Note: the PDK is modified. The flow below ran on ASAP7 with modified .lib files, in which the cells' delays, pin capacitances and power were randomly rescaled. The results are therefore not those of the original ASAP7. The other PDK files (.lef, .gds, wire RC) are unchanged.

[src/rtl/ring3_sink.sv]
// Clocked sink for a 3-rail NCL ring: synchronizes and filters the 1-of-3 code,
// closes the ring with TCOMP, and streams decoded tokens on a valid/ready port.
module ring3_sink #(
    parameter int SYNC_STAGES   = 2,
    parameter int STABLE_CYCLES = 2,
    parameter int CNT_W         = 16,
    parameter int SEQ_STEP      = 1
) (
    input  logic             clk,
    input  logic             init,
    input  logic [2:0]       C,
    output logic             TCOMP,
    output logic [1:0]       dout,
    output logic             dout_valid,
    input  logic             dout_ready,
    output logic             code_err,
    output logic             seq_err,
    output logic [CNT_W-1:0] tok_count
);
    localparam int RW = $clog2(STABLE_CYCLES + 1);
    localparam logic [RW-1:0] STABLE_V = RW'(STABLE_CYCLES);

    typedef enum logic [1:0] {
        S_NULL = 2'd0,
        S_HOLD = 2'd1,
        S_DATA = 2'd2
    } state_t;

    function automatic logic is_data(input logic [2:0] c);
        return $onehot(c);
    endfunction

    function automatic logic is_illegal(input logic [2:0] c);
        return (c[0] & c[1]) | (c[0] & c[2]) | (c[1] & c[2]);
    endfunction

    function automatic logic [1:0] rail_index(input logic [2:0] c);
        case (c)
            3'b010:  return 2'd1;
            3'b100:  return 2'd2;
            default: return 2'd0;
        endcase
    endfunction

    function automatic logic [1:0] next_ref(input logic [1:0] r);
        return 2'((int'(r) + SEQ_STEP) % 3);
    endfunction

    logic [2:0]    sync_r [SYNC_STAGES];
    logic [2:0]    sync_out_s;
    logic [2:0]    prev_r;
    logic [RW-1:0] run_r;
    logic [RW-1:0] run_now_s;
    logic [2:0]    qual_r;
    logic [2:0]    qual_s;
    logic [2:0]    held_r;
    state_t        state_r;
    logic          space_s;
    logic          load_s;
    logic [1:0]    load_idx_s;
    logic [1:0]    seq_ref_r;
    logic          seq_valid_r;

    assign sync_out_s = sync_r[SYNC_STAGES-1];

    // Run-length filter: the qualified code only moves after enough identical samples.
    always_comb begin
        run_now_s = RW'(1);
        if (sync_out_s == prev_r) begin
            if (run_r == STABLE_V) begin
                run_now_s = run_r;
            end else begin
                run_now_s = run_r + RW'(1);
            end
        end else begin
            run_now_s = RW'(1);
        end
        if (run_now_s >= STABLE_V) begin
            qual_s = sync_out_s;
        end else begin
            qual_s = qual_r;
        end
    end

    // Load decision: a token is taken when DATA is pending and the output has room.
    always_comb begin
        space_s    = !dout_valid || dout_ready;
        load_idx_s = rail_index(qual_s);
        if (state_r == S_NULL) begin
            load_s = space_s && is_data(qual_s);
        end else if (state_r == S_HOLD) begin
            load_s = space_s && (qual_s == held_r);
        end else begin
            load_s = 1'b0;
        end
    end

    // Synchronizer chain on each rail.
    always_ff @(posedge clk) begin
        if (init) begin
            for (int i = 0; i < SYNC_STAGES; i++) sync_r[i] <= 3'b000;
        end else begin
            sync_r[0] <= C;
            for (int i = 1; i < SYNC_STAGES; i++) sync_r[i] <= sync_r[i-1];
        end
    end

    // Handshake FSM with filter state, output register, counters and sticky flags.
    always_ff @(posedge clk) begin
        if (init) begin
            prev_r      <= 3'b000;
            run_r       <= '0;
            qual_r      <= 3'b000;
            held_r      <= 3'b000;
            state_r     <= S_NULL;
            TCOMP       <= 1'b0;
            dout        <= 2'd0;
            dout_valid  <= 1'b0;
            code_err    <= 1'b0;
            seq_err     <= 1'b0;
            tok_count   <= '0;
            seq_ref_r   <= 2'd0;
            seq_valid_r <= 1'b0;
        end else begin
            prev_r <= sync_out_s;
            run_r  <= run_now_s;
            qual_r <= qual_s;

            if (load_s) begin
                dout        <= load_idx_s;
                dout_valid  <= 1'b1;
                TCOMP       <= 1'b1;
                tok_count   <= tok_count + CNT_W'(1);
                held_r      <= qual_s;
                seq_ref_r   <= load_idx_s;
                seq_valid_r <= 1'b1;
                if (seq_valid_r && (load_idx_s != next_ref(seq_ref_r))) seq_err <= 1'b1;
                state_r     <= S_DATA;
            end else begin
                if (dout_valid && dout_ready) dout_valid <= 1'b0;
                case (state_r)
                    S_NULL: begin
                        if (is_data(qual_s)) begin
                            held_r  <= qual_s;
                            state_r <= S_HOLD;
                        end else if (is_illegal(qual_s)) begin
                            code_err <= 1'b1;
                        end
                    end
                    S_HOLD: begin
                        // Anything other than the pending DATA abandons the hold.
                        if (qual_s != held_r) begin
                            if (qual_s != 3'b000) code_err <= 1'b1;
                            state_r <= S_NULL;
                        end
                    end
                    S_DATA: begin
                        if (qual_s == 3'b000) begin
                            TCOMP   <= 1'b0;
                            state_r <= S_NULL;
                        end else if (qual_s != held_r) begin
                            code_err <= 1'b1;
                        end
                    end
                    default: begin
                        TCOMP   <= 1'b0;
                        state_r <= S_NULL;
                    end
                endcase
            end
        end
    end
endmodule

[config.mk]
export PLATFORM = asap7
export DESIGN_NAME = ring3_sink
export DESIGN_NICKNAME = d
export VERILOG_FILES = /design/src/rtl/ring3_sink.sv
export SDC_FILE = /design/constraint.sdc
export NUM_CORES = 1
export LEC_CHECK = 0
export BUFFER_PORTS_ARGS = -buffer_cell BUFx2_ASAP7_75t_R
export CAP_MARGIN = 15
export CORE_MARGIN = 1
export CORE_UTILIZATION = 51
export CORNER = TC
export DETAILED_ROUTE_END_ITERATION = 8
export PLACE_DENSITY = 0.72
export SYNTH_ARGS = -nofsm -noshare
export SYNTH_HDL_FRONTEND = slang
export SYNTH_SLANG_ARGS = --single-unit
export TC_NLDM_LIB_FILES = /design/modified/asap7sc7p5t_AO_RVT_TT_nldm_211120.lib /design/modified/asap7sc7p5t_INVBUF_RVT_TT_nldm_220122.lib /design/modified/asap7sc7p5t_OA_RVT_TT_nldm_211120.lib /design/modified/asap7sc7p5t_SIMPLE_RVT_TT_nldm_211120.lib /design/modified/asap7sc7p5t_SEQ_RVT_TT_nldm_220123.lib
[constraint.sdc]
# times in ps, capacitances in fF
create_clock -name clk -period 472 [get_ports clk]
set_input_delay 47.2 -clock clk [delete_from_list [all_inputs] [get_ports clk]]
set_output_delay 47.2 -clock clk [all_outputs]
set_load 2 [all_outputs]
[asap7_excerpts/config.mk]
# From asap7/config.mk (excerpt)
# A value set with ?= is a default, which the design's own settings replace.
export DONT_USE_CELLS          = *x1p*_ASAP7* *xp*_ASAP7*
export DONT_USE_CELLS          += SDF* ICG*
export IO_PLACER_H             ?= M4
export IO_PLACER_V             ?= M5
export PLACE_DENSITY ?= 0.60
export MIN_ROUTING_LAYER       ?= M2
export MIN_CLK_ROUTING_LAYER   ?= M4
export MAX_ROUTING_LAYER       ?= M7
[asap7_excerpts/tech.lef]
# From asap7/lef/asap7_tech_1x_201209.lef (excerpt)
LAYER M2
  TYPE ROUTING ;
  DIRECTION HORIZONTAL ;
  WIDTH 0.018 ;
  PITCH 0.045 0.036 ;
END M2
LAYER M3
  TYPE ROUTING ;
  DIRECTION VERTICAL ;
  PITCH 0.036 ;
  WIDTH 0.018 ;
END M3
LAYER M4
  TYPE ROUTING ;
  DIRECTION HORIZONTAL ;
  PITCH 0.048 ;
  WIDTH 0.024 ;
END M4
LAYER M5
  TYPE ROUTING ;
  DIRECTION VERTICAL ;
  PITCH 0.048 ;
  WIDTH 0.024 ;
END M5
LAYER M6
  TYPE ROUTING ;
  DIRECTION HORIZONTAL ;
  PITCH 0.064 ;
  WIDTH 0.032 ;
END M6
LAYER M7
  TYPE ROUTING ;
  DIRECTION VERTICAL ;
  PITCH 0.064 ;
  WIDTH 0.032 ;
  TYPE ROUTING ;
  DIRECTION VERTICAL ;
END M7
# From asap7/lef/asap7sc7p5t_28_R_1x_220121a.lef (excerpt)
SITE asap7sc7p5t
  CLASS CORE ;
  SIZE 0.054 BY 0.270 ;
END asap7sc7p5t
[asap7_excerpts/setRC.tcl]
# From asap7/setRC.tcl (excerpt)
# Resistance in kohm and capacitance in fF, per um of wire. Final timing uses extracted values instead.
set_layer_rc -layer M2 -resistance 4.62311E-02 -capacitance 1.84542E-01
set_layer_rc -layer M3 -resistance 3.63251E-02 -capacitance 1.53955E-01
set_layer_rc -layer M4 -resistance 2.03083E-02 -capacitance 1.89434E-01
set_layer_rc -layer M5 -resistance 1.93005E-02 -capacitance 1.71593E-01
set_layer_rc -layer M6 -resistance 1.18619E-02 -capacitance 1.76146E-01
set_layer_rc -layer M7 -resistance 1.25311E-02 -capacitance 1.47030E-01
set_wire_rc -signal -resistance 3.23151E-02 -capacitance 1.73323E-01
set_wire_rc -clock -resistance 5.13971E-02 -capacitance 1.44549E-01
[asap7_excerpts/modified/cells.lib]
/* Modified .lib (not the original ASAP7 values) */
/* Excerpt of the modified library that the flow read. Cells: for some kinds of gate, the type with
   the most total area after synthesis of run 1. Some cells of the worst setup path after synthesis
   of run 1 are included. Delay tables are given for some arcs of that path, cut to the rows and
   columns near its slews and loads. Of an arc's conditions, only those that set its delay on the
   path are kept. The other tables are samples, cut to their first index points. All files have the
   units and conditions of the first. Other cells, attributes and tables are omitted. */
/* /design/modified/asap7sc7p5t_AO_RVT_TT_nldm_211120.lib (modified) */
library (asap7sc7p5t_AO_RVT_TT_nldm_211120) {
  delay_model : table_lookup;
  capacitive_load_unit (1,ff);
  leakage_power_unit : "1pW";
  time_unit : "1ps";
  voltage_unit : "1V";
  nom_voltage : 0.7;
  lu_table_template (delay_template_7x7_x1) {
    variable_1 : input_net_transition;
    variable_2 : total_output_net_capacitance;
  }
  cell (AO21x1_ASAP7_75t_R) {
    area : 0.08748;
    pin (Y) {
      direction : output;
      function : "(A1 * A2) + (B)";
      timing () {
        related_pin : "B";
        timing_sense : positive_unate;
        timing_type : combinational;
        when : "(!A1 * A2)";
        cell_fall (delay_template_7x7_x1) {
          index_1 ("10, 20");
          index_2 ("0.72, 1.44, 2.88");
          values ( \
            "19.4114, 22.0967, 26.7286", \
            "21.6633, 24.3308, 28.9703" \
          );
        }
      }
    }
    pin (A1) {
      direction : input;
      capacitance : 0.67279;
      rise_capacitance : 0.67279;
      fall_capacitance : 0.66245;
    }
    pin (A2) {
      direction : input;
      capacitance : 0.689724;
      rise_capacitance : 0.689724;
      fall_capacitance : 0.689228;
    }
    pin (B) {
      direction : input;
      capacitance : 0.690592;
      rise_capacitance : 0.683057;
      fall_capacitance : 0.690592;
    }
  }
  cell (AOI21x1_ASAP7_75t_R) {
    area : 0.11664;
    leakage_power () {
      value : 200.595;
    }
    pin (Y) {
      direction : output;
      function : "(!A1 * !B) + (!A2 * !B)";
    }
    pin (A1) {
      direction : input;
      capacitance : 1.34615;
      rise_capacitance : 1.32958;
      fall_capacitance : 1.34615;
    }
    pin (A2) {
      direction : input;
      capacitance : 1.16558;
      rise_capacitance : 1.16558;
      fall_capacitance : 1.16458;
    }
    pin (B) {
      direction : input;
      capacitance : 1.37259;
      rise_capacitance : 1.37259;
      fall_capacitance : 1.3702;
    }
  }
}
/* /design/modified/asap7sc7p5t_INVBUF_RVT_TT_nldm_220122.lib (modified) */
library (asap7sc7p5t_INVBUF_RVT_TT_nldm_211120) {
  lu_table_template (delay_template_7x7_x1) {
    variable_1 : input_net_transition;
    variable_2 : total_output_net_capacitance;
  }
  power_lut_template (power_template_7x7_x1) {
    variable_1 : input_transition_time;
    variable_2 : total_output_net_capacitance;
  }
  cell (BUFx2_ASAP7_75t_R) {
    area : 0.0729;
    leakage_power () {
      value : 185.539;
    }
    pin (Y) {
      direction : output;
      function : "A";
    }
    pin (A) {
      direction : input;
      capacitance : 0.432766;
      rise_capacitance : 0.432766;
      fall_capacitance : 0.432726;
    }
  }
  cell (BUFx4f_ASAP7_75t_R) {
    area : 0.11664;
    pin (Y) {
      direction : output;
      function : "A";
      timing () {
        related_pin : "A";
        timing_sense : positive_unate;
        timing_type : combinational;
        cell_fall (delay_template_7x7_x1) {
          index_1 ("10, 20");
          index_2 ("2.88, 5.76, 11.52");
          values ( \
            "20.9177, 24.083, 29.7213", \
            "24.7763, 28.0161, 33.6404" \
          );
        }
      }
    }
    pin (A) {
      direction : input;
      capacitance : 0.813394;
      rise_capacitance : 0.813394;
      fall_capacitance : 0.813037;
    }
  }
  cell (INVx1_ASAP7_75t_R) {
    area : 0.04374;
    leakage_power () {
      value : 75.2034;
    }
    pin (Y) {
      direction : output;
      function : "!A";
      timing () {
        related_pin : "A";
        timing_sense : negative_unate;
        timing_type : combinational;
        cell_rise (delay_template_7x7_x1) {
          index_1 ("5, 10, 20");
          index_2 ("0.72, 1.44, 2.88");
          values ( \
            "9.11744, 12.9905, 20.5597", \
            "11.4832, 15.333, 22.853", \
            "15.303, 20.1546, 27.9373" \
          );
        }
      }
      internal_power () {
        related_pin : "A";
        rise_power (power_template_7x7_x1) {
          index_1 ("5, 10, 20");
          index_2 ("0.72, 1.44, 2.88");
          values ( \
            "0.122792, 0.126005, 0.128175", \
            "0.117399, 0.12043, 0.121359", \
            "0.115509, 0.117425, 0.121233" \
          );
        }
      }
    }
    pin (A) {
      direction : input;
      capacitance : 0.731515;
      rise_capacitance : 0.731515;
      fall_capacitance : 0.731183;
    }
  }
}
/* /design/modified/asap7sc7p5t_OA_RVT_TT_nldm_211120.lib (modified) */
library (asap7sc7p5t_OA_RVT_TT_nldm_211120) {
  lu_table_template (delay_template_7x7_x1) {
    variable_1 : input_net_transition;
    variable_2 : total_output_net_capacitance;
  }
  cell (OA21x2_ASAP7_75t_R) {
    area : 0.10206;
    leakage_power () {
      value : 304.076;
    }
    pin (Y) {
      direction : output;
      function : "(A1 * B) + (A2 * B)";
    }
    pin (A1) {
      direction : input;
      capacitance : 0.643433;
      rise_capacitance : 0.634688;
      fall_capacitance : 0.643433;
    }
    pin (A2) {
      direction : input;
      capacitance : 0.678474;
      rise_capacitance : 0.677352;
      fall_capacitance : 0.678474;
    }
    pin (B) {
      direction : input;
      capacitance : 0.664279;
      rise_capacitance : 0.664279;
      fall_capacitance : 0.655529;
    }
  }
  cell (OA31x2_ASAP7_75t_R) {
    area : 0.2187;
    pin (Y) {
      direction : output;
      function : "(A1 * B1) + (A2 * B1) + (A3 * B1)";
      timing () {
        related_pin : "B1";
        timing_sense : positive_unate;
        timing_type : combinational;
        when : "(A1 * !A2 * !A3)";
        cell_fall (delay_template_7x7_x1) {
          index_1 ("20, 40, 80");
          index_2 ("2.88, 5.76");
          values ( \
            "26.6841, 31.4446", \
            "32.1546, 36.908", \
            "41.3746, 46.3131" \
          );
        }
      }
    }
    pin (A1) {
      direction : input;
      capacitance : 1.02284;
      rise_capacitance : 1.00405;
      fall_capacitance : 1.02284;
    }
    pin (A2) {
      direction : input;
      capacitance : 1.02813;
      rise_capacitance : 1.01123;
      fall_capacitance : 1.02813;
    }
    pin (A3) {
      direction : input;
      capacitance : 1.23382;
      rise_capacitance : 1.23382;
      fall_capacitance : 1.23212;
    }
    pin (B1) {
      direction : input;
      capacitance : 0.582088;
      rise_capacitance : 0.582088;
      fall_capacitance : 0.573097;
    }
  }
}
/* /design/modified/asap7sc7p5t_SIMPLE_RVT_TT_nldm_211120.lib (modified) */
library (asap7sc7p5t_SIMPLE_RVT_TT_nldm_211120) {
  lu_table_template (delay_template_7x7_x1) {
    variable_1 : input_net_transition;
    variable_2 : total_output_net_capacitance;
  }
  power_lut_template (power_template_7x7_x1) {
    variable_1 : input_transition_time;
    variable_2 : total_output_net_capacitance;
  }
  cell (AND2x2_ASAP7_75t_R) {
    area : 0.08748;
    leakage_power () {
      value : 259.13;
    }
    pin (Y) {
      direction : output;
      function : "(A * B)";
    }
    pin (A) {
      direction : input;
      capacitance : 0.594491;
      rise_capacitance : 0.594491;
      fall_capacitance : 0.578227;
    }
    pin (B) {
      direction : input;
      capacitance : 0.647376;
      rise_capacitance : 0.647011;
      fall_capacitance : 0.647376;
    }
  }
  cell (AND5x1_ASAP7_75t_R) {
    area : 0.11664;
    pin (Y) {
      direction : output;
      function : "(A * B * C * D * E)";
      timing () {
        related_pin : "E";
        timing_sense : positive_unate;
        timing_type : combinational;
        cell_fall (delay_template_7x7_x1) {
          index_1 ("20, 40, 80");
          index_2 ("5.76, 11.52");
          values ( \
            "60.917, 86.4628", \
            "70.328, 95.8838", \
            "85.5126, 111.087" \
          );
        }
      }
    }
    pin (A) {
      direction : input;
      capacitance : 0.634008;
      rise_capacitance : 0.631658;
      fall_capacitance : 0.634008;
    }
    pin (B) {
      direction : input;
      capacitance : 0.575224;
      rise_capacitance : 0.575224;
      fall_capacitance : 0.562085;
    }
    pin (C) {
      direction : input;
      capacitance : 0.574083;
      rise_capacitance : 0.574083;
      fall_capacitance : 0.55951;
    }
    pin (D) {
      direction : input;
      capacitance : 0.575853;
      rise_capacitance : 0.575853;
      fall_capacitance : 0.559978;
    }
    pin (E) {
      direction : input;
      capacitance : 0.62118;
      rise_capacitance : 0.62118;
      fall_capacitance : 0.604071;
    }
  }
  cell (MAJx2_ASAP7_75t_R) {
    area : 0.13122;
    leakage_power () {
      value : 326.424;
    }
    pin (Y) {
      direction : output;
      function : "(A * B) + (A * C) + (B * C)";
      timing () {
        related_pin : "A";
        timing_sense : positive_unate;
        timing_type : combinational;
        cell_rise (delay_template_7x7_x1) {
          index_1 ("5, 10");
          index_2 ("1.44, 2.88, 5.76");
          values ( \
            "30.7472, 36.2032, 45.467", \
            "32.8402, 38.2853, 47.5487" \
          );
        }
      }
    }
    pin (A) {
      direction : input;
      capacitance : 0.615547;
      rise_capacitance : 0.615172;
      fall_capacitance : 0.615547;
    }
    pin (B) {
      direction : input;
      capacitance : 1.16154;
      rise_capacitance : 1.15233;
      fall_capacitance : 1.16154;
    }
    pin (C) {
      direction : input;
      capacitance : 0.98778;
      rise_capacitance : 0.98778;
      fall_capacitance : 0.986923;
    }
  }
  cell (NAND2x1_ASAP7_75t_R) {
    area : 0.08748;
    leakage_power () {
      value : 176.997;
    }
    pin (Y) {
      direction : output;
      function : "(!A) + (!B)";
      timing () {
        related_pin : "A";
        timing_sense : negative_unate;
        timing_type : combinational;
        cell_rise (delay_template_7x7_x1) {
          index_1 ("5, 10");
          index_2 ("0.72, 1.44");
          values ( \
            "11.9337, 15.3425", \
            "13.9064, 17.4271" \
          );
        }
      }
    }
    pin (A) {
      direction : input;
      capacitance : 0.851557;
      rise_capacitance : 0.851557;
      fall_capacitance : 0.820415;
    }
    pin (B) {
      direction : input;
      capacitance : 0.851685;
      rise_capacitance : 0.850405;
      fall_capacitance : 0.851685;
    }
  }
  cell (NOR2x1_ASAP7_75t_R) {
    area : 0.08748;
    leakage_power () {
      value : 155.919;
    }
    pin (Y) {
      direction : output;
      function : "(!A * !B)";
      timing () {
        related_pin : "A";
        timing_sense : negative_unate;
        timing_type : combinational;
        cell_rise (delay_template_7x7_x1) {
          index_1 ("5, 10, 20");
          index_2 ("0.72, 1.44");
          values ( \
            "11.5852, 15.0874", \
            "13.4621, 16.9919", \
            "16.4421, 20.3699" \
          );
        }
      }
    }
    pin (A) {
      direction : input;
      capacitance : 0.951292;
      rise_capacitance : 0.915556;
      fall_capacitance : 0.951292;
    }
    pin (B) {
      direction : input;
      capacitance : 0.966321;
      rise_capacitance : 0.966321;
      fall_capacitance : 0.963974;
    }
  }
  cell (OR3x1_ASAP7_75t_R) {
    area : 0.08748;
    leakage_power () {
      value : 128.422;
    }
    pin (Y) {
      direction : output;
      function : "(A) + (B) + (C)";
      timing () {
        related_pin : "B";
        timing_sense : positive_unate;
        timing_type : combinational;
        cell_fall (delay_template_7x7_x1) {
          index_1 ("10, 20");
          index_2 ("0.72, 1.44");
          values ( \
            "31.142, 35.0503", \
            "33.753, 37.663" \
          );
        }
      }
      internal_power () {
        related_pin : "C";
        rise_power (power_template_7x7_x1) {
          index_1 ("5, 10, 20");
          index_2 ("0.72, 1.44");
          values ( \
            "0.106258, 0.110704", \
            "0.10234, 0.106704", \
            "0.0982627, 0.101674" \
          );
        }
      }
    }
    pin (A) {
      direction : input;
      capacitance : 0.538273;
      rise_capacitance : 0.538273;
      fall_capacitance : 0.536365;
    }
    pin (B) {
      direction : input;
      capacitance : 0.503286;
      rise_capacitance : 0.492986;
      fall_capacitance : 0.503286;
    }
    pin (C) {
      direction : input;
      capacitance : 0.503547;
      rise_capacitance : 0.492285;
      fall_capacitance : 0.503547;
    }
  }
  cell (XNOR2x2_ASAP7_75t_R) {
    area : 0.16038;
    leakage_power () {
      value : 326.421;
    }
    pin (Y) {
      direction : output;
      function : "(A * B) + (!A * !B)";
      timing () {
        related_pin : "A";
        timing_sense : negative_unate;
        timing_type : combinational;
        when : "!B";
        cell_fall (delay_template_7x7_x1) {
          index_1 ("10, 20, 40");
          index_2 ("1.44, 2.88, 5.76, 11.52");
          values ( \
            "46.4174, 51.174, 58.9321, 72.3716", \
            "50.4864, 55.2229, 62.9885, 76.4382", \
            "56.5924, 61.3352, 69.1108, 82.5419" \
          );
        }
      }
    }
    pin (A) {
      direction : input;
      capacitance : 0.855936;
      rise_capacitance : 0.852186;
      fall_capacitance : 0.855936;
    }
    pin (B) {
      direction : input;
      capacitance : 0.827506;
      rise_capacitance : 0.827506;
      fall_capacitance : 0.735478;
    }
  }
}
/* /design/modified/asap7sc7p5t_SEQ_RVT_TT_nldm_220123.lib (modified) */
library (asap7sc7p5t_SEQ_RVT_TT_nldm_220123) {
  lu_table_template (delay_template_7x7) {
    variable_1 : input_net_transition;
    variable_2 : total_output_net_capacitance;
  }
  power_lut_template (passive_power_template_7x1) {
    variable_1 : input_transition_time;
  }
  cell (DFFHQNx1_ASAP7_75t_R) {
    area : 0.2916;
    leakage_power () {
      value : 484.745;
    }
    pin (QN) {
      direction : output;
      function : "IQN";
      timing () {
        related_pin : "CLK";
        timing_sense : non_unate;
        timing_type : rising_edge;
        cell_rise (delay_template_7x7) {
          index_1 ("5, 10");
          index_2 ("0.72, 1.44");
          values ( \
            "51.1053, 56.4168", \
            "52.9863, 58.3038" \
          );
        }
      }
    }
    pin (CLK) {
      direction : input;
      capacitance : 0.488978;
      rise_capacitance : 0.488701;
      fall_capacitance : 0.488978;
      internal_power () {
        when : "(!D * !QN)";
        fall_power (passive_power_template_7x1) {
          index_1 ("5, 10, 20");
          values ( \
            "0.877971, 0.87272, 0.863694" \
          );
        }
      }
    }
    pin (D) {
      direction : input;
      capacitance : 0.575587;
      rise_capacitance : 0.575587;
      fall_capacitance : 0.572377;
    }
    ff (IQN,IQNN) {
      clocked_on : "CLK";
      next_state : "!D";
    }
  }
}
# results with the modified .lib
**Word-level counts from Yosys, hierarchy flattened**

Memories as Yosys holds them, arrays and structs flattened.
Index checks and enable logic that the tools add are counted.

- Output and inout bits: 22
- Word-level logic and storage cells: 103
- RAM bits: 6
- Flip-flop bits (word level): 36
- Memories kept: 1

- Equality and inequality tests: 22
- Reduce and logical (&&, ||, !) cells: 21
- Multiplexer cells: 31
- Bitwise gates (word level): 8
- Divide/modulo/power cells: 1
- $lt $le $gt $ge: 1
- Add/subtract/negate cells: 5

Memories:

| memory | depth | width | read ports | clocked after Yosys merged registers in | write ports | RTL line | RTL |
|---|---|---|---|---|---|---|---|
| sync_r | 2 | 3 | 2 | 0 | 2 | 49 | `logic [2:0] sync_r [SYNC_STAGES];` |

Operators by type and width:

| operator | number |
|---|---|
| 32-bit by 3-bit modulo with 32-bit output, second input constant | 1 |
| 3-bit two-way mux | 6 |
| 16-bit by 1-bit adder with 16-bit output, second input constant | 1 |
| 1-bit two-way mux | 15 |
| 2-bit two-way mux | 6 |
| 2-bit by 1-bit != test with 1-bit output, second input constant | 5 |
| 2-bit != test, second input constant | 4 |
| 8-bit AND reduction | 1 |
| 3-bit equality test | 2 |
| 3-bit by 2-bit != test with 1-bit output, second input constant | 2 |
| 2-bit case mux with 3 select lines | 1 |
| 2-bit AND reduction | 3 |
| 3-bit AND reduction | 2 |
| 2-bit nonzero test | 3 |
| 3-bit nonzero test | 2 |
| 2-bit by 1-bit equality test with 1-bit output, second input constant | 2 |
| 2-bit equality test, second input constant | 2 |
| 1-bit logical AND | 4 |
| 1-bit OR | 4 |
| 2-bit case mux with 2 select lines | 1 |
| 2-bit OR reduction | 2 |
| 2-bit by 1-bit adder with 3-bit output, second input constant | 1 |
| 1-bit AND | 3 |
| 3-bit by 2-bit equality test with 1-bit output, second input constant | 1 |
| other kinds (15) | 15 |

**Depth between registers and ports, before layout**

Gate-level depths: netlist of run 1.

- Depth in word-level cells: 12
- Gate-level depth with buffers: 10
- Mapped depth without buffers: 7

**Worst setup path after synthesis of run 1**

OpenSTA, ideal clock, no wires.

- Kind: register -> register
- From: memory sync_r[1][2], in the netlist sync_r[0][5]
- To: register tok_count[11]
- Stages on the path, launching flop included: 11
- Setup slack: 84.4 ps
- Library setup time: 23.4 ps
- Arrival time: 364.2 ps
- Path through: DFFHQNx1 -> BUFx6f -> XNOR2x2 -> AND5x1 -> AO21x1 -> BUFx3 -> AO221x1 -> OA31x2 -> BUFx4f -> OR3x1 -> AOI21x1

RTL lines:

| element | RTL line | RTL |
|---|---|---|
| start: declaration | 49 |  |
| end signal: assignment | 133 | `tok_count <= tok_count + CNT_W'(1);` |
| end: declaration | 18 | `output logic [CNT_W-1:0] tok_count` |

**Cells and area after synthesis of run 1, for the excerpt's cell types**

Instances and area:

| cell | number | area (µm²) |
|---|---|---|
| DFFHQNx1 | 42 | 12.247 |
| OR3x1 | 19 | 1.662 |
| INVx1 | 35 | 1.531 |
| AND2x2 | 17 | 1.487 |
| OA21x2 | 14 | 1.429 |
| NOR2x1 | 12 | 1.050 |
| AOI21x1 | 8 | 0.933 |
| AO21x1 | 10 | 0.875 |
| NAND2x1 | 9 | 0.787 |
| BUFx2 | 10 | 0.729 |
| XNOR2x2 | 4 | 0.642 |
| AND5x1 | 5 | 0.583 |
| MAJx2 | 2 | 0.262 |
| OA31x2 | 1 | 0.219 |
| BUFx4f | 1 | 0.117 |
| other types (22) | 79 | 9.564 |
| total | 268 | 34.117 |

**Worst setup path after synthesis of run 1, arc by arc**

OpenSTA, ideal clock, no wires.

- Kind: register -> register
- Clock arrival at the launching flip-flop: 0.0 ps

Arcs:

| cell | pins | transitions | input transition (ps) | load (fF) | arc delay (ps) | output arrival (ps) |
|---|---|---|---|---|---|---|
| DFFHQNx1 | CLK to QN | rise to rise | 0.0 | 0.97 | 51.1 | 51.1 |
| BUFx6f | A to Y | rise to rise | 22.2 | 5.67 | 24.4 | 75.5 |
| XNOR2x2 | A to Y | rise to fall | 13.9 | 3.05 | 53.2 | 128.7 |
| AND5x1 | E to Y | fall to fall | 23.0 | 1.23 | 42.2 | 170.9 |
| AO21x1 | B to Y | fall to fall | 17.1 | 0.51 | 20.2 | 191.2 |
| BUFx3 | A to Y | fall to fall | 8.2 | 7.13 | 27.3 | 218.5 |
| AO221x1 | B1 to Y | fall to fall | 22.1 | 3.37 | 37.5 | 256.0 |
| OA31x2 | B1 to Y | fall to fall | 25.9 | 4.63 | 31.2 | 287.2 |
| BUFx4f | A to Y | fall to fall | 17.7 | 8.27 | 29.6 | 316.8 |
| OR3x1 | B to Y | fall to fall | 20.0 | 1.16 | 36.2 | 353.0 |
| AOI21x1 | A2 to Y | fall to rise | 17.1 | 0.58 | 11.2 | 364.2 |

- Arrival time: 364.2 ps
- Required time: 448.6 ps
- Setup slack: 84.4 ps

# results with the modified .lib
==> impl_metrics.ini, run 1 <==
[critical_path]
worst_ep_required_time_ps = 513
timing.critical_path.cells = XOR2x2 > OR4x1 > AND3x2 > OR3x1 > OA31x2 > OR5x1 > OAI22x1
timing.critical_path.slowest_cell_delay_ps = 89
critPathMaxFanout = 23
cp_top_family = simple AND/OR/NAND/NOR gates
critical_path.n_buffers_inverters = 0
worstPathArrival_ps = 495
path_class = reg2reg
crit_path_top_delay_cell = DFFHQNx1_ASAP7_75t_R
timing.critical_path.to_type = register
critical_path.startpoint_type = register

[clock_network]
numCtsBuffers = 5
cts.root.buffer_cell = BUFx2_ASAP7_75t_R
buffer_levels_on_the_longest_clock_path = 2
worst_setup_hold_path_clk_slew_ps = 42
htree_num_levels = 2
cts-hold-fix-buffers = 0
cts-resized-gates = 0
cts_tree = done
cts_post_setup_buffers_inserted = 0
clock_latency_ps = 58
tritoncts_sink_count = 42

[timing]
worst_clock_skew_ps = 5.52
tightest_slew_ps = 127
setup_repair_after_global_routing_missed_its_margin = false
drv_slew = 0
timing.max_slew.rel_slack_pct = 60.2
setup_total_negative_slack_ps = 0
finalHoldViolCount = 0
finalCriticalPeriod_ps = 454
finalCritPeriodShare_pct = 96.2
maximum_operating_frequency_mhz = 2200
setup_viol_count_final = 0

[yosys]
synth.lib_cells_used.distinct = 37
synth.top_cells.by_count = 42 x DFFHQNx1_ASAP7_75t_R, 35 x INVx1_ASAP7_75t_R, 19 x OR3x1_ASAP7_75t_R
yosysMostFrequentCell = DFFHQNx1_ASAP7_75t_R
synth_top_flop_cell = DFFHQNx1_ASAP7_75t_R
synth_top_cells_by_area = DFFHQNx1_ASAP7_75t_R 36%, OR3x1_ASAP7_75t_R 4.9%, INVx1_ASAP7_75t_R 4.5%, AND2x2_ASAP7_75t_R 4.4%, OA21x2_ASAP7_75t_R 4.2%
synth_largest_type_area_fraction_pct = 35.9
synth.yosys.warnings = 1
yosys_reg_bits = 42
postSynthCellCount = 268
syn_nets = 274
synth-seq-area-share_pct = 35.9
synth.largest_area_cell = DFFHQNx1_ASAP7_75t_R
synth_area_per_cell_um2 = 0.127
ys_async_sr_fraction_pct = 0
syn_area_um2 = 34.1

[die]
die_h_um = 10.2
floorplan.initialDensity_pct = 53.8
die_w_um = 10.2
floorplan.core_area_um2 = 63.4
die_area_um2 = 104
num_rows = 29
num_io_pins = 28

[grt]
grt.total_usage_pct = 7.16
grt_pass1_wl_um = 957
grt_start_max_net_pins = 24
overflow = 0
grt_pass1_vias = 2188

[pwr]
leak_pwr_nw = 57.4
max-vdd-ir-drop_mv = 2.63
fin_total_pwr_mw = 0.426
power_density_nw_per_um2 = 11300

[final_layout]
diodes = 0
final_net_count = 297
syn_to_final_growth_pct = 10.7
layout-drive-gt1-share_pct = 34.7
fill_cells = 343

[placement]
gp_routability_congestion = 0.539
port_buffer_cells = 27
hpwl_um = 424

[drt]
tritonroute_pass_1_iters = 3
routed-wl-m3_um = 267
wl_m4_um = 42
route.layer.m2.wl_um = 251
wl_per_cell_um = 1.64
detail_route.wirelength_um = 573
via_count = 2335
detail_route.drc_violations = 0
detail_route.iter0.violations = 31
routed_via_density = 6.69
antenna_violating_nets_post_route = 0

[status]
outcome = complete, no violations

[job]
drv_cap = 0

[hold_path]
min_path_type = in2reg
[metal layers]
| layer | track usage, % | part of all wire [%] |
|---|---|---|
| M2 | 17.0 | 44 |
| M3 | 13.7 | 47 |
| M4 | 2.38 | 7.3 |
| M5 | 1.85 | 2.1 |
| M6 | 0 | 0 |
| M7 | 0 | 0 |
[worst register-to-register path, stage delays in order (launching register included)]
cell	delay [ps]
DFFHQNx1_ASAP7_75t_R	89
XOR2x2_ASAP7_75t_R	54
OR4x1_ASAP7_75t_R	75
AND3x2_ASAP7_75t_R	54
OR3x1_ASAP7_75t_R	41
OA31x2_ASAP7_75t_R	44
OR5x1_ASAP7_75t_R	65
OAI22x1_ASAP7_75t_R	13
[kinds of logic (layout without fill, tap and decap cells)]
logic type                 after synthesis  after routing  synth area share (%)
AOI/OAI and AO/OA                       61             61                  21.4
xor gates and xnor gates                 8              8                  3.80
adders and majority gates                2              2                 0.769
buffers and inverters                   52             75                  9.19
DFF                                     42             42                  35.9
and+or+nand+nor                        103            103                  28.9
[per-stage QoR]
| stage | std cells | util [%] | instance area (um2) | hold WS [ps] | worst slack, ps |
|---|---|---|---|---|---|
| floorplan | 268 | - | 34.1 | 53.0 | 84.4 |
| global placement | 342 | 58.0 | 36.8 | 55.7 | 31.5 |
| detailed placement | 342 | 58.0 | 36.8 | 54.7 | 27.4 |
| CTS | 349 | 59.5 | 37.8 | 5.95 | 18.1 |
| global route | 349 | 59.5 | 37.8 | 4.23 | 5.39 |
| finish | 349 | 59.5 | 37.8 | 8.14 | 18.0 |
[report_power, final]
group	switching (mW)	internal (mW)
logic	0.0763	0.0679
clock network	0.0341	0.0451
registers	0.0124	0.191
total	0.123	0.304
[state kept, by name (all words and copies together) (netlist names), 2 cells and up]
| register | flops |
|---|---|
| prev_r | 3 |
| sync_r | 6 |
| held_r | 3 |
| tok_count | 16 |
| run_r | 2 |
| qual_r | 3 |
| seq_ref_r | 2 |
| state_r | 2 |
[placed cells by master (no fill, tap or decap), types with 2 or more instances in the layout]
cell	instances
AO21x1_ASAP7_75t_R	10
OA211x2_ASAP7_75t_R	4
AO32x1_ASAP7_75t_R	2
OR2x2_ASAP7_75t_R	7
AOI21x1_ASAP7_75t_R	8
AND4x1_ASAP7_75t_R	6
AND3x2_ASAP7_75t_R	2
XNOR2x2_ASAP7_75t_R	4
NOR3x1_ASAP7_75t_R	4
OR4x1_ASAP7_75t_R	7
AO31x2_ASAP7_75t_R	3
XOR2x2_ASAP7_75t_R	3
OA21x2_ASAP7_75t_R	14
OR3x1_ASAP7_75t_R	19
OR5x1_ASAP7_75t_R	7
OAI21x1_ASAP7_75t_R	9
BUFx3_ASAP7_75t_R	5
NAND2x1_ASAP7_75t_R	9
MAJx2_ASAP7_75t_R	2
AND5x1_ASAP7_75t_R	5
OAI22x1_ASAP7_75t_R	2
BUFx2_ASAP7_75t_R	32
DFFHQNx1_ASAP7_75t_R	42
NOR2x1_ASAP7_75t_R	12
INVx1_ASAP7_75t_R	35
AO21x2_ASAP7_75t_R	3
AND3x1_ASAP7_75t_R	8
AND2x2_ASAP7_75t_R	17
[layout make-up]
| cell class | instances | area (um2) | share of cell area, % |
|---|---|---|---|
| Tap cell | 58 | 1.69 | 4.48 |
| Timing Repair Buffer | 33 | 2.55 | 6.76 |
| Multi-Input combinational cell | 174 | 18.7 | 49.6 |
| Sequential cell | 42 | 12.2 | 32.4 |
| Clock buffer | 7 | 1.01 | 2.66 |
| Inverter | 35 | 1.53 | 4.05 |
[path summary, 6_finish.rpt]
kind,from,end,slack [ps],depth (start not counted)
worst max-delay path,sync_r[0][3]$_SDFF_PP0_,seq_err$_SDFFE_PP0P_,18,7
worst min-delay path,C[2],sync_r[0][2]$_SDFF_PP0_,8,2
worst max register to register,sync_r[0][3]$_SDFF_PP0_,seq_err$_SDFFE_PP0P_,18,7
worst min register to register,sync_r[0][0]$_SDFF_PP0_,sync_r[0][3]$_SDFF_PP0_,51,1
No activity file was read; power rests on OpenSTA's default activity.
==> run 2: changes to the inputs <==
Settings changed: ABC_AREA from default to 1.
# results with the modified .lib
==> run 2 against run 1 <==
Against the previous run:
- core utilization decreased by 2.7 points
- register-to-register slack better by 6 ps
- non-clock buffer count increased by 2
- area after synthesis increased by 7.4%
- critical endpoint is now tok_count[5]$_SDFFE_PP0P_
- clock-buffer cell count down 1
==> impl_metrics.ini, run 2 <==
[status]
outcome = complete, no violations

[clock_network]
worst_setup_hold_path_clk_slew_ps = 45
cts_post_setup_buffers_inserted = 0
htree_num_levels = 2
cts-resized-gates = 0
clock_latency_ps = 59
numCtsBuffers = 5
tritoncts_sink_count = 42
cts.root.buffer_cell = BUFx2_ASAP7_75t_R
cts-hold-fix-buffers = 0
cts_tree = done
buffer_levels_on_the_longest_clock_path = 2

[placement]
hpwl_um = 401
port_buffer_cells = 27
place_ws_ps = 35.4
gp_routability_congestion = 0.509
placed_cells = 364
placedInstanceArea_um2 = 39.4

[critical_path]
critPathMaxFanout = 6
endpoint_of_the_lowest_slack_register_to_register_path = tok_count[5]$_SDFFE_PP0P_
r2r.worst_path.cells = 13
worstPathArrival_ps = 490
ff2ff_setup_slack_ps = 24
worst_r2r_startpoint = sync_r[0][3]$_SDFF_PP0_
critical_path.startpoint_type = register
worst_ep_required_time_ps = 513
timing.critical_path.to_type = register
path_class = reg2reg

[timing]
setup_viol_count_final = 0
setup_repair_after_global_routing_missed_its_margin = false
finalCritPeriodShare_pct = 95.0
postLayoutSetupSlackWorst_ps = 23.8
finalHoldViolCount = 0
finalCriticalPeriod_ps = 448
worst_clock_skew_ps = 5.88
timing.max_slew.rel_slack_pct = 39.1
drv_slew = 0
setup_total_negative_slack_ps = 0
tightest_slew_ps = 195
maximum_operating_frequency_mhz = 2230

[hold_path]
min_path_type = in2reg
min_delay_path_depth = 2
min_to = sync_r[0][2]$_SDFF_PP0_
min_from = C[2]

[pwr]
combPwrFrac_pct = 37.7
reg_power_share_pct = 48.4
power_density_nw_per_um2 = 10700
leak_pwr_nw = 58.9
power_frac_clock_pct = 14.0
netSwitchingFraction_pct = 34.7
switching_power_mw = 0.149
max-vdd-ir-drop_mv = 2.42
internal_power_mw = 0.280

[yosys]
synth_largest_type_area_fraction_pct = 33.4
yosys_reg_bits = 42
synth_top_flop_cell = DFFHQNx1_ASAP7_75t_R
synth-seq-area-share_pct = 33.4
synth.yosys.warnings = 1
yosysMostFrequentCell = DFFHQNx1_ASAP7_75t_R
syn_area_um2 = 36.6
synth_top_cells_by_area = DFFHQNx1_ASAP7_75t_R 33%, AOI21x1_ASAP7_75t_R 11%, NAND2x1_ASAP7_75t_R 9.8%, XOR2x2_ASAP7_75t_R 6.6%, NOR2x1_ASAP7_75t_R 6.0%
synth.top_cells.by_count = 42 x DFFHQNx1_ASAP7_75t_R, 41 x NAND2x1_ASAP7_75t_R, 38 x INVx1_ASAP7_75t_R
postSynthCellCount = 280
synth.lib_cells_used.distinct = 31
ys_async_sr_fraction_pct = 0
synth.largest_area_cell = DFFHQNx1_ASAP7_75t_R
synth_area_per_cell_um2 = 0.131
syn_nets = 286

[grt]
overflow = 0
grt.total_usage_pct = 6.22
grt_start_max_net_pins = 30
grt_pass1_vias = 2131
grt_pass1_wl_um = 896

[die]
num_io_pins = 28
die_w_um = 10.5
die_area_um2 = 110
die_h_um = 10.5
floorplan.core_area_um2 = 70.5
floorplan.initialDensity_pct = 52.0
num_rows = 31

[final_layout]
most_frequent_standard_cell_in_the_layout_excluding_fill_and_tap_cells = DFFHQNx1_ASAP7_75t_R
instances_no_fill = 372
final_net_count = 315
finalInstanceArea_um2 = 40.1
largest_reg_flops = 16
reg_top3 = tok_count: 16 flops, sync_r: 6 flops
layout-drive-gt1-share_pct = 29.4
largest_register_by_flop_count = tok_count
syn_to_final_growth_pct = 9.39
most-common-layout-cells = 42 x DFFHQNx1_ASAP7_75t_R, 41 x NAND2x1_ASAP7_75t_R, 38 x INVx1_ASAP7_75t_R, 33 x AOI21x1_ASAP7_75t_R, 32 x BUFx2_ASAP7_75t_R
diodes = 0

[drt]
tritonroute_pass_1_iters = 3
wl_per_cell_um = 1.37
antenna_violating_nets_post_route = 0
routed_via_density = 5.75
detail_route.wirelength_um = 511
via_count = 2140
detail_route.drc_violations = 0
detail_route.iter0.violations = 45

[job]
drv_cap = 0
==> run 2: cell count changes in the layout (fill, tap and decap cells not counted), sizes merged, moves of 9 or more <==
cell | before | now
AND2 | 17 | 4
NOR2 | 12 | 27
AOI21 | 8 | 33
NAND2 | 9 | 53
OR3 | 19 | 2
AO21 | 13 | 4
INV | 35 | 46
XOR2 | 4 | 15
==> run 2: power groups by stage <==
stage	Combinational (mW)	Sequential, mW	Clock [mW]
2_1_floorplan	0.158	0.211	0
3_3_place_gp	0.162	0.216	0
3_5_place_dp	0.163	0.215	0
4_1_cts	0.163	0.208	0.0606
5_1_grt	0.170	0.209	0.0632
6_report	0.162	0.207	0.0599
==> run 2: critical path: stages (launching register included) <==
cell and delay, ps:
DFFHQNx1_ASAP7_75t_R 92, XNOR2x2_ASAP7_75t_R 61, NAND3x1_ASAP7_75t_R 43, OAI21x1_ASAP7_75t_R 16, OAI21x1_ASAP7_75t_R 13, INVx5_ASAP7_75t_R 20
NOR2x2_ASAP7_75t_R 31, INVx4_ASAP7_75t_R 17, NAND2x2_ASAP7_75t_R 19, NAND2x2_ASAP7_75t_R 18, AOI21x1_ASAP7_75t_R 30, BUFx3_ASAP7_75t_R 39
NAND2x1_ASAP7_75t_R 16, AOI21x1_ASAP7_75t_R 12
==> run 2: routing by layer <==
layer / share of wire (%) / routed length (um) / track usage (%) / vias up
M5: 3.5 / 18 / 1.87 / 0
M7: 0 / 0 / 0 / -
M6: 0 / 0 / 0 / 0
M2: 38 / 194 / 12.8 / 1124
M3: 52 / 266 / 13.4 / 67
M1: - / - / - / 924
M4: 6.1 / 31 / 2.09 / 25
==> run 2: worst max path at each step <==
stage	from	to	slack [ps]
2_1_floorplan	sync_r[0][5]$_SDFF_PP0_	seq_err$_SDFFE_PP0P_	25
3_3_place_gp	sync_r[0][3]$_SDFF_PP0_	seq_ref_r[1]$_SDFFE_PP0P_	41
3_5_place_dp	sync_r[0][3]$_SDFF_PP0_	seq_ref_r[1]$_SDFFE_PP0P_	35
4_1_cts	sync_r[0][3]$_SDFF_PP0_	seq_ref_r[1]$_SDFFE_PP0P_	23
5_1_grt	sync_r[0][3]$_SDFF_PP0_	tok_count[7]$_SDFFE_PP0P_	6
6_report	sync_r[0][3]$_SDFF_PP0_	tok_count[5]$_SDFFE_PP0P_	24
==> run 2: kinds of logic after synthesis <==
kind of cell           count (synthesis)  synth area share, %
buffers and inverters                 57                 10.7
AO/OA/AOI/OAI                         65                 20.7
flip-flops                            42                 33.4
AND/OR/NAND/NOR                       98                 27.3
XOR/XNOR                              18                 7.92
==> run 2: final cells by class <==
cell class              count  area (um2)
fillers                   360        30.4
multi-input cells         181        20.5
flip-flops and latches     42        12.2
repair buffers             35        2.73
inverters                  44        2.10
well taps                  62        1.81
clock buffers               6       0.569
clock inverters             2       0.146
==> run 2: through the flow <==
step	util [%]	power (mW)	hold WS, ps
finish	56.8	0.429	7.49
global route	56.8	0.442	2.99
CTS	56.8	0.432	5.66
detailed placement	55.8	0.378	56.2
global placement	55.8	0.377	55.8
floorplan	-	0.369	54.6
==> run 3: changes to the inputs <==
Settings changed: PLACE_DENSITY 0.72 to default, PLACE_DENSITY_LB_ADDON from default to 0.2, SKIP_CTS_REPAIR_TIMING from default to 1.
Clock period 472 ps to 520 ps, I/O delays scaled along.
# results with the modified .lib
==> run 3 against run 2 <==
Against the previous run:
- non-clock buffer count shrank 5
- first-iteration DRC count down 62%
- worst hold slack better by 4.8 ps
- sequential power fell by 9%
- final cell count down 1.3%
- clock power increased by 10%
- sequential cell count is the same
==> impl_metrics.ini, run 3 (synthesis results as in run 2) <==
[drt]
route.layer.m2.wl_um = 195
detail_route.wirelength_um = 506
routed-wl-m3_um = 266
wl_m4_um = 27
via_count = 2103
detail_route.iter0.violations = 17
detail_route.drc_violations = 0
antenna_violating_nets_post_route = 0
routed_via_density = 5.73
tritonroute_pass_1_iters = 2
wl_per_cell_um = 1.38

[hold_path]
min_from = C[2]
min_to = sync_r[0][2]$_SDFF_PP0_
min_delay_path_depth = 2
min_path_type = in2reg

[timing]
timing.max_slew.rel_slack_pct = 34.6
setup_viol_count_final = 0
drv_slew = 0
worst_clock_skew_ps = 5.86
worst_hold_slack_ps = 12.3
tightest_slew_ps = 209
setup_repair_after_global_routing_missed_its_margin = false
setup_total_negative_slack_ps = 0
postLayoutSetupSlackWorst_ps = 60.9
finalCriticalPeriod_ps = 459
finalHoldViolCount = 0
finalCritPeriodShare_pct = 88.3
maximum_operating_frequency_mhz = 2180

[final_layout]
layout-drive-gt1-share_pct = 28.2
final_net_count = 310
layout.area.seq_um2 = 12.2
diodes = 0
finalInstanceArea_um2 = 39.9
finish.utilization_pct = 56.6
most-common-layout-cells = 42 x DFFHQNx1_ASAP7_75t_R, 41 x NAND2x1_ASAP7_75t_R, 38 x INVx1_ASAP7_75t_R, 33 x AOI21x1_ASAP7_75t_R, 32 x BUFx2_ASAP7_75t_R
reg_top3 = tok_count: 16 flops, sync_r: 6 flops
largest_reg_flops = 16
fill_cells = 375
most_frequent_standard_cell_in_the_layout_excluding_fill_and_tap_cells = DFFHQNx1_ASAP7_75t_R
largest_register_by_flop_count = tok_count
syn_to_final_growth_pct = 8.91
multiInputGateArea_um2 = 20.5

[pwr]
leak_pwr_nw = 58.5
max-vdd-ir-drop_mv = 2.17
power_density_nw_per_um2 = 9960

[placement]
place_ws_ps = 68.5
gp_routability_congestion = 0.530
port_buffer_cells = 27
hpwl_um = 388
placedInstanceArea_um2 = 39.0

[critical_path]
critical_path.startpoint_type = register
critPathMaxFanout = 18
r2r.worst_path.cells = 14
worst_r2r_startpoint = sync_r[0][5]$_SDFF_PP0_
path_class = reg2reg
worst_ep_required_time_ps = 562
ff2ff_setup_slack_ps = 61
endpoint_of_the_lowest_slack_register_to_register_path = tok_count[5]$_SDFFE_PP0P_
timing.critical_path.to_type = register
worstPathArrival_ps = 501

[grt]
overflow = 0
grt_start_max_net_pins = 30
grt.total_usage_pct = 6.24
grt_pass1_vias = 2150
grt_pass1_wl_um = 888

[job]
drv_cap = 0

[clock_network]
cts_tree = done
buffer_levels_on_the_longest_clock_path = 2
cts.root.buffer_cell = BUFx2_ASAP7_75t_R
worst_setup_hold_path_clk_slew_ps = 44
numCtsBuffers = 5
tritoncts_sink_count = 42
clock_latency_ps = 60
htree_num_levels = 2

[die]
floorplan.initialDensity_pct = 52.0
num_io_pins = 28
die_area_um2 = 110
floorplan.core_area_um2 = 70.5
num_rows = 31
die_h_um = 10.5
die_w_um = 10.5

[status]
outcome = complete, no violations
-- run 3: worst max-delay path by stage --
| stage | start | end | slack, ps | depth (start not counted) |
|---|---|---|---|---|
| 4_1_cts | sync_r[0][5]$_SDFF_PP0_ | tok_count[5]$_SDFFE_PP0P_ | 58 | 14 |
| 2_1_floorplan | sync_r[0][5]$_SDFF_PP0_ | seq_err$_SDFFE_PP0P_ | 73 | 14 |
| 6_report | sync_r[0][5]$_SDFF_PP0_ | tok_count[5]$_SDFFE_PP0P_ | 61 | 14 |
| 3_3_place_gp | sync_r[0][3]$_SDFF_PP0_ | tok_count[2]$_SDFFE_PP0P_ | 77 | 11 |
| 5_1_grt | sync_r[0][5]$_SDFF_PP0_ | tok_count[5]$_SDFFE_PP0P_ | 44 | 14 |
| 3_5_place_dp | sync_r[0][5]$_SDFF_PP0_ | tok_count[2]$_SDFFE_PP0P_ | 68 | 14 |
-- run 3: report_power, final --
group | internal, mW | total, mW | switching [mW]
logic | 0.0542 | 0.143 | 0.0885
registers | 0.176 | 0.188 | 0.0127
clock network | 0.0331 | 0.0661 | 0.0331
total | 0.263 | 0.397 | 0.134
-- run 3: layout make-up --
| type | instances | area share, % |
|---|---|---|
| clock buffer | 6 | 2.01 |
| timing repair buffer | 30 | 5.88 |
| tap | 62 | 4.53 |
| sequential | 42 | 30.7 |
| clock inverter | 2 | 0.292 |
| inverter | 44 | 5.26 |
| multi-input combinational | 181 | 51.3 |
-- run 3: metrics by stage --
step | power, mW | std cells
finish | 0.397 | 367
global placement | 0.339 | 359
floorplan | 0.335 | 280
detailed placement | 0.340 | 359
CTS | 0.401 | 367
global route | 0.409 | 367
-- run 3: worst max-delay path, cell delays in order (launching register included) --
cell                  delay [ps]
DFFHQNx1_ASAP7_75t_R          84
XNOR2x1_ASAP7_75t_R           50
INVx3_ASAP7_75t_R             18
NOR2x2_ASAP7_75t_R            32
NAND2x2_ASAP7_75t_R           21
OAI21x1_ASAP7_75t_R           34
INVx5_ASAP7_75t_R             24
NOR2x2_ASAP7_75t_R            32
INVx4_ASAP7_75t_R             17
NAND2x2_ASAP7_75t_R           18
NAND2x2_ASAP7_75t_R           18
AOI21x1_ASAP7_75t_R           14
BUFx6f_ASAP7_75t_R            39
NAND2x1_ASAP7_75t_R           19
AOI21x1_ASAP7_75t_R           13
-- run 3: per-layer routing --
metal  GRT usage [%]  part of all wire [%]  vias up
M4              2.46                   5.3       21
M1                 -                     -      914
M2              11.6                    39     1118
M6                 0                     0        0
M5              1.99                   3.4        0
M7                 0                     0        -
M3              14.0                    53       50
